File: config.mk
export PLATFORM = ihp-sg13g2
export DESIGN_NAME = acc_datapath_mc_flat
export DESIGN_NICKNAME = d
export VERILOG_FILES = /design/src/rtl/acc_datapath_mc_if.sv /design/src/rtl/acc_datapath_mc.sv /design/src/flat_wrapper.sv
export SDC_FILE = /design/constraint.sdc
export NUM_CORES = 1
export LEC_CHECK = 0
export BUFFER_PORTS_ARGS = -buffer_cell sg13g2_buf_1
export CAP_MARGIN = 5
export CORE_MARGIN = 22
export CORE_UTILIZATION = 46
export DETAILED_ROUTE_END_ITERATION = 12
export PLACE_DENSITY_LB_ADDON = 0.15
export SLEW_MARGIN = 5
export SYNTH_ARGS = -nofsm -noshare
export SYNTH_HDL_FRONTEND = slang
export SYNTH_SLANG_ARGS = --single-unit
File: constraint.sdc
create_clock -name clk -period 6.56 [get_ports clk]
set_input_delay 0.984 -clock clk [delete_from_list [all_inputs] [get_ports clk]]
set_output_delay 0.984 -clock clk [all_outputs]
set_load 0.1 [all_outputs]
File: src/rtl/acc_datapath_mc_if.sv
// Command and memory handshake bundle for the multicycle accumulator datapath.
// master = datapath (memory bus master, command responder); slave = control unit and memory.
interface acc_datapath_mc_if #(
   parameter int DATA_W = 8,
   parameter int ADDR_W = 13,
   parameter int ACC_W  = 2
);
   logic              cmd_valid;
   logic              cmd_ready;
   logic [2:0]        cmd_op;
   logic [2:0]        cmd_alu;
   logic [ACC_W-1:0]  cmd_dst;
   logic [ADDR_W-1:0] cmd_addr;

   logic              mem_req;
   logic              mem_we;
   logic [ADDR_W-1:0] mem_addr;
   logic [DATA_W-1:0] mem_wdata;
   logic              mem_ack;
   logic [DATA_W-1:0] mem_rdata;

   modport master (
      input  cmd_valid, cmd_op, cmd_alu, cmd_dst, cmd_addr, mem_ack, mem_rdata,
      output cmd_ready, mem_req, mem_we, mem_addr, mem_wdata
   );

   modport slave (
      output cmd_valid, cmd_op, cmd_alu, cmd_dst, cmd_addr, mem_ack, mem_rdata,
      input  cmd_ready, mem_req, mem_we, mem_addr, mem_wdata
   );
endinterface

File: src/rtl/acc_datapath_mc.sv
// Parametrised multicycle accumulator datapath: one micro-command at a time,
// external memory over req/ack with wait states, carry-aware ALU, conditional PC load.
module acc_datapath_mc #(
   parameter int DATA_W  = 8,
   parameter int ADDR_W  = 13,
   parameter int NUM_ACC = 4,
   localparam int ACC_W  = (NUM_ACC > 1) ? $clog2(NUM_ACC) : 1
) (
   input  logic                    clk,
   input  logic                    rst,
   acc_datapath_mc_if.master       bus,
   output logic [ADDR_W-1:0]       pc,
   output logic [2:0]              czn,
   input  logic [ACC_W-1:0]        acc_dbg_sel,
   output logic [DATA_W-1:0]       acc_dbg_data,
   output logic                    busy
);

   typedef enum logic [1:0] {S_IDLE, S_MEM, S_EXEC} state_e;

   typedef enum logic [2:0] {
      OP_PC_INC  = 3'd0,
      OP_LOAD    = 3'd1,
      OP_STORE   = 3'd2,
      OP_ALU_MEM = 3'd3,
      OP_ALU_ACC = 3'd4,
      OP_JMP     = 3'd5,
      OP_JCOND   = 3'd6,
      OP_CLR_CZN = 3'd7
   } op_e;

   state_e            state_q, state_d;
   op_e               op_q, op_d;
   logic [2:0]        alu_q, alu_d;
   logic [ACC_W-1:0]  dst_q, dst_d;
   logic [ADDR_W-1:0] addr_q, addr_d;
   logic [DATA_W-1:0] mdr_q, mdr_d;
   logic [ADDR_W-1:0] pc_q, pc_d;
   logic [2:0]        czn_q, czn_d;
   logic [DATA_W-1:0] acc_q [NUM_ACC];
   logic [DATA_W-1:0] acc_d [NUM_ACC];

   logic [DATA_W-1:0] alu_a, alu_b, alu_res;
   logic [DATA_W:0]   alu_sum;
   logic              alu_c;
   logic              jc_flag;

   // Second ALU operand: MDR for memory ops, accumulator named by addr low bits otherwise.
   assign alu_a = acc_q[dst_q];
   assign alu_b = (op_q == OP_ALU_MEM) ? mdr_q : acc_q[addr_q[ACC_W-1:0]];

   always_comb begin
      alu_sum = '0;
      alu_res = '0;
      alu_c   = czn_q[0];
      unique case (alu_q)
         3'd0: begin
            alu_sum = {1'b0, alu_a} + {1'b0, alu_b};
            alu_res = alu_sum[DATA_W-1:0];
            alu_c   = alu_sum[DATA_W];
         end
         3'd1: begin
            alu_sum = {1'b0, alu_a} + {1'b0, alu_b} + {{DATA_W{1'b0}}, czn_q[0]};
            alu_res = alu_sum[DATA_W-1:0];
            alu_c   = alu_sum[DATA_W];
         end
         3'd2: begin
            alu_sum = {1'b0, alu_a} + {1'b0, ~alu_b} + {{DATA_W{1'b0}}, 1'b1};
            alu_res = alu_sum[DATA_W-1:0];
            alu_c   = alu_sum[DATA_W];
         end
         3'd3:    alu_res = alu_a & alu_b;
         3'd4:    alu_res = alu_a | alu_b;
         3'd5:    alu_res = alu_a ^ alu_b;
         3'd6:    alu_res = ~alu_b;
         default: alu_res = alu_b;
      endcase
   end

   always_comb begin
      unique case (alu_q[1:0])
         2'd0:    jc_flag = czn_q[0];
         2'd1:    jc_flag = czn_q[1];
         2'd2:    jc_flag = czn_q[2];
         default: jc_flag = 1'b1;
      endcase
   end

   always_comb begin
      // NOTE: every _d signal gets its hold value first so no path leaves it unassigned (no latches).
      state_d = state_q;
      op_d    = op_q;
      alu_d   = alu_q;
      dst_d   = dst_q;
      addr_d  = addr_q;
      mdr_d   = mdr_q;
      pc_d    = pc_q;
      czn_d   = czn_q;
      acc_d   = acc_q;

      unique case (state_q)
         S_IDLE: begin
            if (bus.cmd_valid) begin
               op_d   = op_e'(bus.cmd_op);
               alu_d  = bus.cmd_alu;
               dst_d  = bus.cmd_dst;
               addr_d = bus.cmd_addr;
               if (op_e'(bus.cmd_op) inside {OP_LOAD, OP_STORE, OP_ALU_MEM}) begin
                  state_d = S_MEM;
               end else begin
                  state_d = S_EXEC;
               end
            end
         end
         S_MEM: begin
            if (bus.mem_ack) begin
               if (op_q == OP_STORE) begin
                  state_d = S_IDLE;
               end else begin
                  mdr_d   = bus.mem_rdata;
                  state_d = S_EXEC;
               end
            end
         end
         S_EXEC: begin
            state_d = S_IDLE;
            unique case (op_q)
               OP_PC_INC: pc_d = pc_q + ADDR_W'(1);
               OP_LOAD:   acc_d[dst_q] = mdr_q;
               OP_ALU_MEM, OP_ALU_ACC: begin
                  acc_d[dst_q] = alu_res;
                  czn_d = {alu_res[DATA_W-1], (alu_res == '0), alu_c};
               end
               OP_JMP:    pc_d = addr_q;
               OP_JCOND:  if (jc_flag ^ alu_q[2]) pc_d = addr_q;
               OP_CLR_CZN: czn_d = '0;
               default:   ;
            endcase
         end
         default: state_d = S_IDLE;
      endcase
   end

   always_ff @(posedge clk or negedge rst) begin
      if (!rst) begin
         state_q <= S_IDLE;
         op_q    <= OP_PC_INC;
         alu_q   <= '0;
         dst_q   <= '0;
         addr_q  <= '0;
         mdr_q   <= '0;
         pc_q    <= '0;
         czn_q   <= '0;
         // NOTE: the accumulator file is architecturally visible state, so unlike a RAM it is reset.
         for (int i = 0; i < NUM_ACC; i++) acc_q[i] <= '0;
      end else begin
         // NOTE: non-blocking assignments so every flop samples pre-edge values.
         state_q <= state_d;
         op_q    <= op_d;
         alu_q   <= alu_d;
         dst_q   <= dst_d;
         addr_q  <= addr_d;
         mdr_q   <= mdr_d;
         pc_q    <= pc_d;
         czn_q   <= czn_d;
         acc_q   <= acc_d;
      end
   end

   // Memory outputs decode straight from the MEM state so reset drops mem_req with no extra edge.
   assign bus.mem_req   = (state_q == S_MEM);
   assign bus.mem_we    = (state_q == S_MEM) && (op_q == OP_STORE);
   assign bus.mem_addr  = addr_q;
   assign bus.mem_wdata = acc_q[dst_q];

   assign bus.cmd_ready    = (state_q == S_IDLE);
   assign busy             = (state_q != S_IDLE);
   assign pc               = pc_q;
   assign czn              = czn_q;
   assign acc_dbg_data     = acc_q[acc_dbg_sel];

endmodule

File: src/flat_wrapper.sv
// flat-port wrapper written by rule: the top's interface ports become plain ports
module acc_datapath_mc_flat 
#(
   parameter int DATA_W  = 8,
   parameter int ADDR_W  = 13,
   parameter int NUM_ACC = 4,
   localparam int ACC_W  = (NUM_ACC > 1) ? $clog2(NUM_ACC) : 1
)
  (clk, rst, pc, czn, acc_dbg_sel, acc_dbg_data, busy, bus_cmd_valid, bus_cmd_op, bus_cmd_alu, bus_cmd_dst, bus_cmd_addr, bus_mem_ack, bus_mem_rdata, bus_cmd_ready, bus_mem_req, bus_mem_we, bus_mem_addr, bus_mem_wdata);
  acc_datapath_mc_if #(.DATA_W(DATA_W), .ADDR_W(ADDR_W), .ACC_W((2))) bus_i ();
  input  logic clk;
  input  logic rst;
  output logic [ADDR_W-1:0] pc;
  output logic [2:0] czn;
  input  logic [ACC_W-1:0] acc_dbg_sel;
  output logic [DATA_W-1:0] acc_dbg_data;
  output logic busy;
  input wire logic [$bits(bus_i.cmd_valid)-1:0] bus_cmd_valid;
  input wire logic [$bits(bus_i.cmd_op)-1:0] bus_cmd_op;
  input wire logic [$bits(bus_i.cmd_alu)-1:0] bus_cmd_alu;
  input wire logic [$bits(bus_i.cmd_dst)-1:0] bus_cmd_dst;
  input wire logic [$bits(bus_i.cmd_addr)-1:0] bus_cmd_addr;
  input wire logic [$bits(bus_i.mem_ack)-1:0] bus_mem_ack;
  input wire logic [$bits(bus_i.mem_rdata)-1:0] bus_mem_rdata;
  output wire logic [$bits(bus_i.cmd_ready)-1:0] bus_cmd_ready;
  output wire logic [$bits(bus_i.mem_req)-1:0] bus_mem_req;
  output wire logic [$bits(bus_i.mem_we)-1:0] bus_mem_we;
  output wire logic [$bits(bus_i.mem_addr)-1:0] bus_mem_addr;
  output wire logic [$bits(bus_i.mem_wdata)-1:0] bus_mem_wdata;
  assign bus_i.cmd_valid = bus_cmd_valid;
  assign bus_i.cmd_op = bus_cmd_op;
  assign bus_i.cmd_alu = bus_cmd_alu;
  assign bus_i.cmd_dst = bus_cmd_dst;
  assign bus_i.cmd_addr = bus_cmd_addr;
  assign bus_i.mem_ack = bus_mem_ack;
  assign bus_i.mem_rdata = bus_mem_rdata;
  assign bus_cmd_ready = bus_i.cmd_ready;
  assign bus_mem_req = bus_i.mem_req;
  assign bus_mem_we = bus_i.mem_we;
  assign bus_mem_addr = bus_i.mem_addr;
  assign bus_mem_wdata = bus_i.mem_wdata;
  acc_datapath_mc #(.DATA_W(DATA_W), .ADDR_W(ADDR_W), .NUM_ACC(NUM_ACC)) u_core (.clk(clk), .rst(rst), .bus(bus_i), .pc(pc), .czn(czn), .acc_dbg_sel(acc_dbg_sel), .acc_dbg_data(acc_dbg_data), .busy(busy));
endmodule
======== Yosys cells after proc, flatten, opt, wreduce, memory -nomap -nowiden ========
Cells that the tools add are included.
word-level totals
  bits in registers ....................... 79
  bits of input ports ..................... 35
  output and inout port bits .............. 49
  word-level logic and storage cells ...... 101
operators by class
  add/subtract/negate cells ............... 5
  $lt $le $gt $ge ......................... 4
  equal/unequal tests ..................... 24
  mux-type cells .......................... 26
  bitwise operators ....................... 9
  reductions and logical operators ........ 20
operator list
  kind                   number
  $bwmux 32              2
  $mux 8                 8
  $pmux 32 s2            1
  $pmux 8 s7             1
  $bmux 8 s2             3
  $pmux 13 s3            1
  $eq 3x3->1 const B     7
  $add 8x8->9            2
  $eq 3x2->1 const B     6
  $demux 8 s2            1
  $add 13x1->13 const B  1
  $mux 13                1
  $add 9x1->9            1
  $add 9x1->9 const B    1
  $eq 3x1->1 const B     3
  $ge 3x3->1 const B     3
  $not 2->3              3
  $reduce_and 3->1       3
  $and 8x8->8            1
  $logic_not 8->1        1
  $mux 2                 4
  $not 8->8              1
  $or 8x8->8             1
  $reduce_and 2->1       4
  18 further kinds       28

======== Depth between registers and ports, before layout ========
  depth in word-level cells ............... 11
  mapped depth ............................ 16
  mapped depth without buffers ............ 11

======== Least setup slack after synthesis ========
OpenSTA, ideal clock, no wires.
  path kind ............................... input-to-output
  start point ............................. in acc_dbg_sel[1]
  end point ............................... out acc_dbg_data[0]
  arrival time ............................ 1.730 ns
  required time ........................... 5.576 ns
  path slack .............................. 3.846 ns
  stages on the path ...................... 2
  buffers on the path ..................... 1
  path through ............................ buf_1 mux4_1
between the ends
  cells in the longest elaborated chain, start to end .. 4
RTL lines
  what                                       line                    RTL
  start, declared                            flat_wrapper.sv:15      input logic [ACC_W-1:0] acc_dbg_sel;
  $not 2->3 (not written as such)            acc_datapath_mc.sv:180  assign acc_dbg_data = acc_q[acc_dbg_sel];
  $bmux 8 s2                                 acc_datapath_mc.sv:180
  $mux 8 (not written as such) (2 in a row)  acc_datapath_mc.sv:180
  end, declared                              flat_wrapper.sv:16      output logic [DATA_W-1:0] acc_dbg_data;
No other way between the ends. The select of a mux whose other input is x is not followed.

======== Worst setup path after layout ========
  start point ............................. reg u_core.op_q[0]
  end point ............................... reg u_core.acc_q[23] in the netlist's numbering
between the ends
  cells in the longest elaborated chain, start to end .. 8
  elaborated cells between the ends (all ways) .. 18
  those cells by class .................... add/sub (4); eq/ne (3); mux (4); bitwise (4); reduce/logical (3)
RTL lines
  what                    line                                           RTL
  start, declared         acc_datapath_mc.sv:33                          op_e op_q, op_d;
  start signal, assigned  acc_datapath_mc.sv:159                         op_q <= op_d;
  $eq 3x2->1              acc_datapath_mc.sv:50, acc_datapath_mc.sv:127
  $mux 8                  acc_datapath_mc.sv:50                          assign alu_b = (op_q == OP_ALU_MEM) ? mdr_q : acc_q[addr_q[ACC_W-1:0]];
  $not 8->8               acc_datapath_mc.sv:68, acc_datapath_mc.sv:75
  $add 8x8->9             acc_datapath_mc.sv:68                          alu_sum = {1'b0, alu_a} + {1'b0, ~alu_b} + {{DATA_W{1'b0}}, 1'b1};
  $add 9x1->9             acc_datapath_mc.sv:68
  $pmux 8 s7              acc_datapath_mc.sv:56                          unique case (alu_q)
  $bwmux 32               acc_datapath_mc.sv:131                         acc_d[dst_q] = alu_res;
  $pmux 32 s2             acc_datapath_mc.sv:127                         unique case (op_q)
  end signal, assigned    acc_datapath_mc.sv:166                         acc_q <= acc_d;
  end, declared           acc_datapath_mc.sv:40                          logic [DATA_W-1:0] acc_q [NUM_ACC];
Parallel ways exist; a longest one is shown, timed or not.
A chain may end at the register's enable or synchronous reset.

==> flow_metrics.py <==
metrics = {
    "synthesis": {
        "synth_warnings": 1,
        "synth_fp_nets": 701,
        "ys_ff_latch": 79,
        "netlist_area_um2": 10500,
        "synth-main-ff-cell": "dfrbpq_1",
        "synthDistinctLibCells": 34,
        "synth-seq-area-share_pct": 37.0,
        "synth_area_per_cell_um2": 15.7,
        "syn_inst": 666,
    },
    "placement": {
        "io_buffers": 83,
        "place_worst_setup_slack_ns": 3.60,
        "dp_hpwl_um": 18800,
        "dp_cells": 749,
        "place_area_um2": 10900,
        "place_congestion": 0.557,
    },
    "cts": {
        "cts_tree": "done",
        "clock-root-buffer": "buf_8",
        "cts.clk_slew.worst_paths_ns": 0.03,
        "clk_latency_ns": 0.30,
        "clockBufferDepth": 2,
        "cts_resized": 0,
        "numCtsBuffers": 17,
        "postCtsSetupRepairBufs": 0,
        "htree_num_levels": 4,
        "cts_sinks": 79,
        "hold_buffers": 0,
    },
    "worst_hold_path": {
        "worstHoldStart": "u_core.state_q[1]$_DFFE_PN0P_",
        "hold_end": "u_core.state_q[1]$_DFFE_PN0P_",
        "holdPathStages": 1,
        "hold_class": "flop to flop",
    },
    "worst_setup_path": {
        "path_cells": "nand3b_1 > buf_1 > mux2_1 > buf_1 > a221oi_1 > a21o_1 > o21ai_1 > and2_1 > nand3_1 > a221oi_1 > a22oi_1 > a221oi_1 > o21ai_1",
        "startpoint_type": "flop",
        "path_buf_inv": 2,
        "cp_top_family": "compound AO/OA/AOI/OAI gates",
        "worst-endpoint-required_ns": 6.71,
        "crit_type": "flop to flop",
        "reg2reg_depth": 13,
        "r2r_slack_ns": 3.51,
        "crit_fanout": 8,
        "critPathArrivalTime_ns": 3.20,
        "critical-path-max-stage-delay_ns": 0.34,
        "crit_path_start": "u_core.op_q[0]$_DFFE_PN0P_",
        "r2r_end": "u_core.acc_q[23]$_DFFE_PN0P_",
        "slowest_stage": "nand3b_1",
        "path_common_cell": "a221oi_1",
        "rr_startpoint": "u_core.op_q[0]$_DFFE_PN0P_",
        "cp-end-kind": "flop",
    },
    "detailed_routing": {
        "antenna_left": 0,
        "drc": 0,
        "wire_per_inst_um": 30.4,
        "postRouteWirelength_um": 23300,
        "dr_total_vias": 5284,
        "viasPerCell": 6.89,
        "firstDrtPassIters": 4,
        "first_iter_violations": 298,
    },
    "die": {
        "die_area_um2": 38000,
        "tapCellCount": 0,
        "start_util_pct": 47.1,
        "fp-row-count": 39,
        "core_um2": 22200,
        "io_pins": 84,
        "dieWidth_um": 195,
        "dieHeight_um": 195,
    },
    "global_routing": {
        "grt_pass1_vias": 5235,
        "grt_pass1_wl_um": 36100,
        "grt_max_degree": 17,
        "grt_overflow": 0,
        "grtUsageTotal_pct": 8.18,
        "grt_antenna_before_repair": 0,
    },
    "timing": {
        "tightest_slew_ns": 0.442,
        "drv_slew": 0,
        "period_share_pct": 46.5,
        "whs_ns": 0.280,
        "fin_tns_setup_ns": 0,
        "max_slew_margin_pct": 82.4,
        "timing.fmax_ghz": 0.328,
        "rsz0062_at_grt": "false",
        "setup_viol": 0,
        "finalHoldViolations": 0,
        "min_period_ns": 3.05,
        "drv_fanout": 1,
        "setup_slack_ns": 3.51,
        "fin_skew_ns": 0.0112,
    },
    "power_and_ir_drop": {
        "powerDensity_nw_per_um2": 278,
        "p_total_mw": 3.24,
        "ir_drop_v": 0.00403,
        "p_leak_nw": 726,
    },
    "run_status": {
        "status": "finished with violations",
        "violations": "fanout limit",
    },
    "cells_and_area": {
        "final_cell_area_um2": 11600,
        "layout_common_cells": "buf_1, o21ai_1, dfrbpq_1, nand2_1, mux2_1",
        "synthToLayoutAreaGrowth_pct": 11.2,
        "stdcell_count": 767,
        "layout_commonest_cell": "buf_1",
        "fin_nets": 803,
        "fin_util_pct": 52.4,
        "diodes": 0,
        "drive_gt1_share_pct": 2.74,
    },
    "run": {
        "cap_violations": 0,
    },
}
cells by family (layout without fill, tap and decap cells):
family	after synthesis	count (layout)	synth area share, %
AO/OA/AOI/OAI	188	188	18.0
buffers and inverters	95	196	7.78
XOR/XNOR	25	25	3.46
multiplexers	72	72	17.1
flip-flops	79	79	37.0
AND/OR/NAND/NOR	207	207	16.8
synth_stat cells, types with 16 or more instances:
cell	instances	area share, %
and2_1	16	1.4
nand3_1	21	1.8
nor2_1	28	1.9
a21oi_1	46	4.0
nand2_1	77	5.3
mux2_1	47	8.1
o21ai_1	92	8.0
mux4_1	24	8.7
a221oi_1	16	2.2
xnor2_1	19	2.6
buf_1	39	2.7
dfrbpq_1	79	37
a22oi_1	18	1.9
inv_1	33	1.7
routing by layer:
layer   track usage, %  wire [um]  up-vias
Metal1               -          -     2652
Metal2            20.1      11700     2454
Metal3            13.2      10500      176
Metal4           0.128       1030        2
Metal5               0         33        -
state kept, by name, indices dropped and copies added, names as in the netlist:
| register | count |
|---|---|
| u_core.alu_q | 3 |
| u_core.czn | 3 |
| u_core.op_q | 3 |
| u_core.dst_q | 2 |
| u_core.pc | 13 |
| u_core.acc_q | 32 |
| u_core.state_q | 2 |
| u_core.mdr_q | 8 |
| u_core.bus.mem_addr | 13 |
power breakdown:
part           internal (mW)  switching (mW)
clock                  0.365           0.156
combinational          0.538            1.17
sequential             0.899           0.117
final cells by class:
| cell class | instances | area [um^2] |
|---|---|---|
| fill | 1257 | 10600 |
| multi-input combinational | 492 | 5790 |
| sequential | 79 | 3870 |
| timing repair buffer | 144 | 1050 |
| clock buffer | 17 | 749 |
| inverter | 34 | 187 |
| clock inverter | 1 | 5.44 |
how the worst max path moves through the flow:
stage	endpoint	slack, ns	depth (start not counted)
after global routing	u_core.acc_q[23]$_DFFE_PN0P_	3.31	12
after detailed placement	u_core.acc_q[31]$_DFFE_PN0P_	3.60	13
final	u_core.acc_q[23]$_DFFE_PN0P_	3.51	13
after CTS	u_core.acc_q[23]$_DFFE_PN0P_	3.53	13
after floorplan	acc_dbg_data[0]	3.85	2
after global placement	acc_dbg_data[1]	3.66	3
Power figures use the tool's default switching activity.
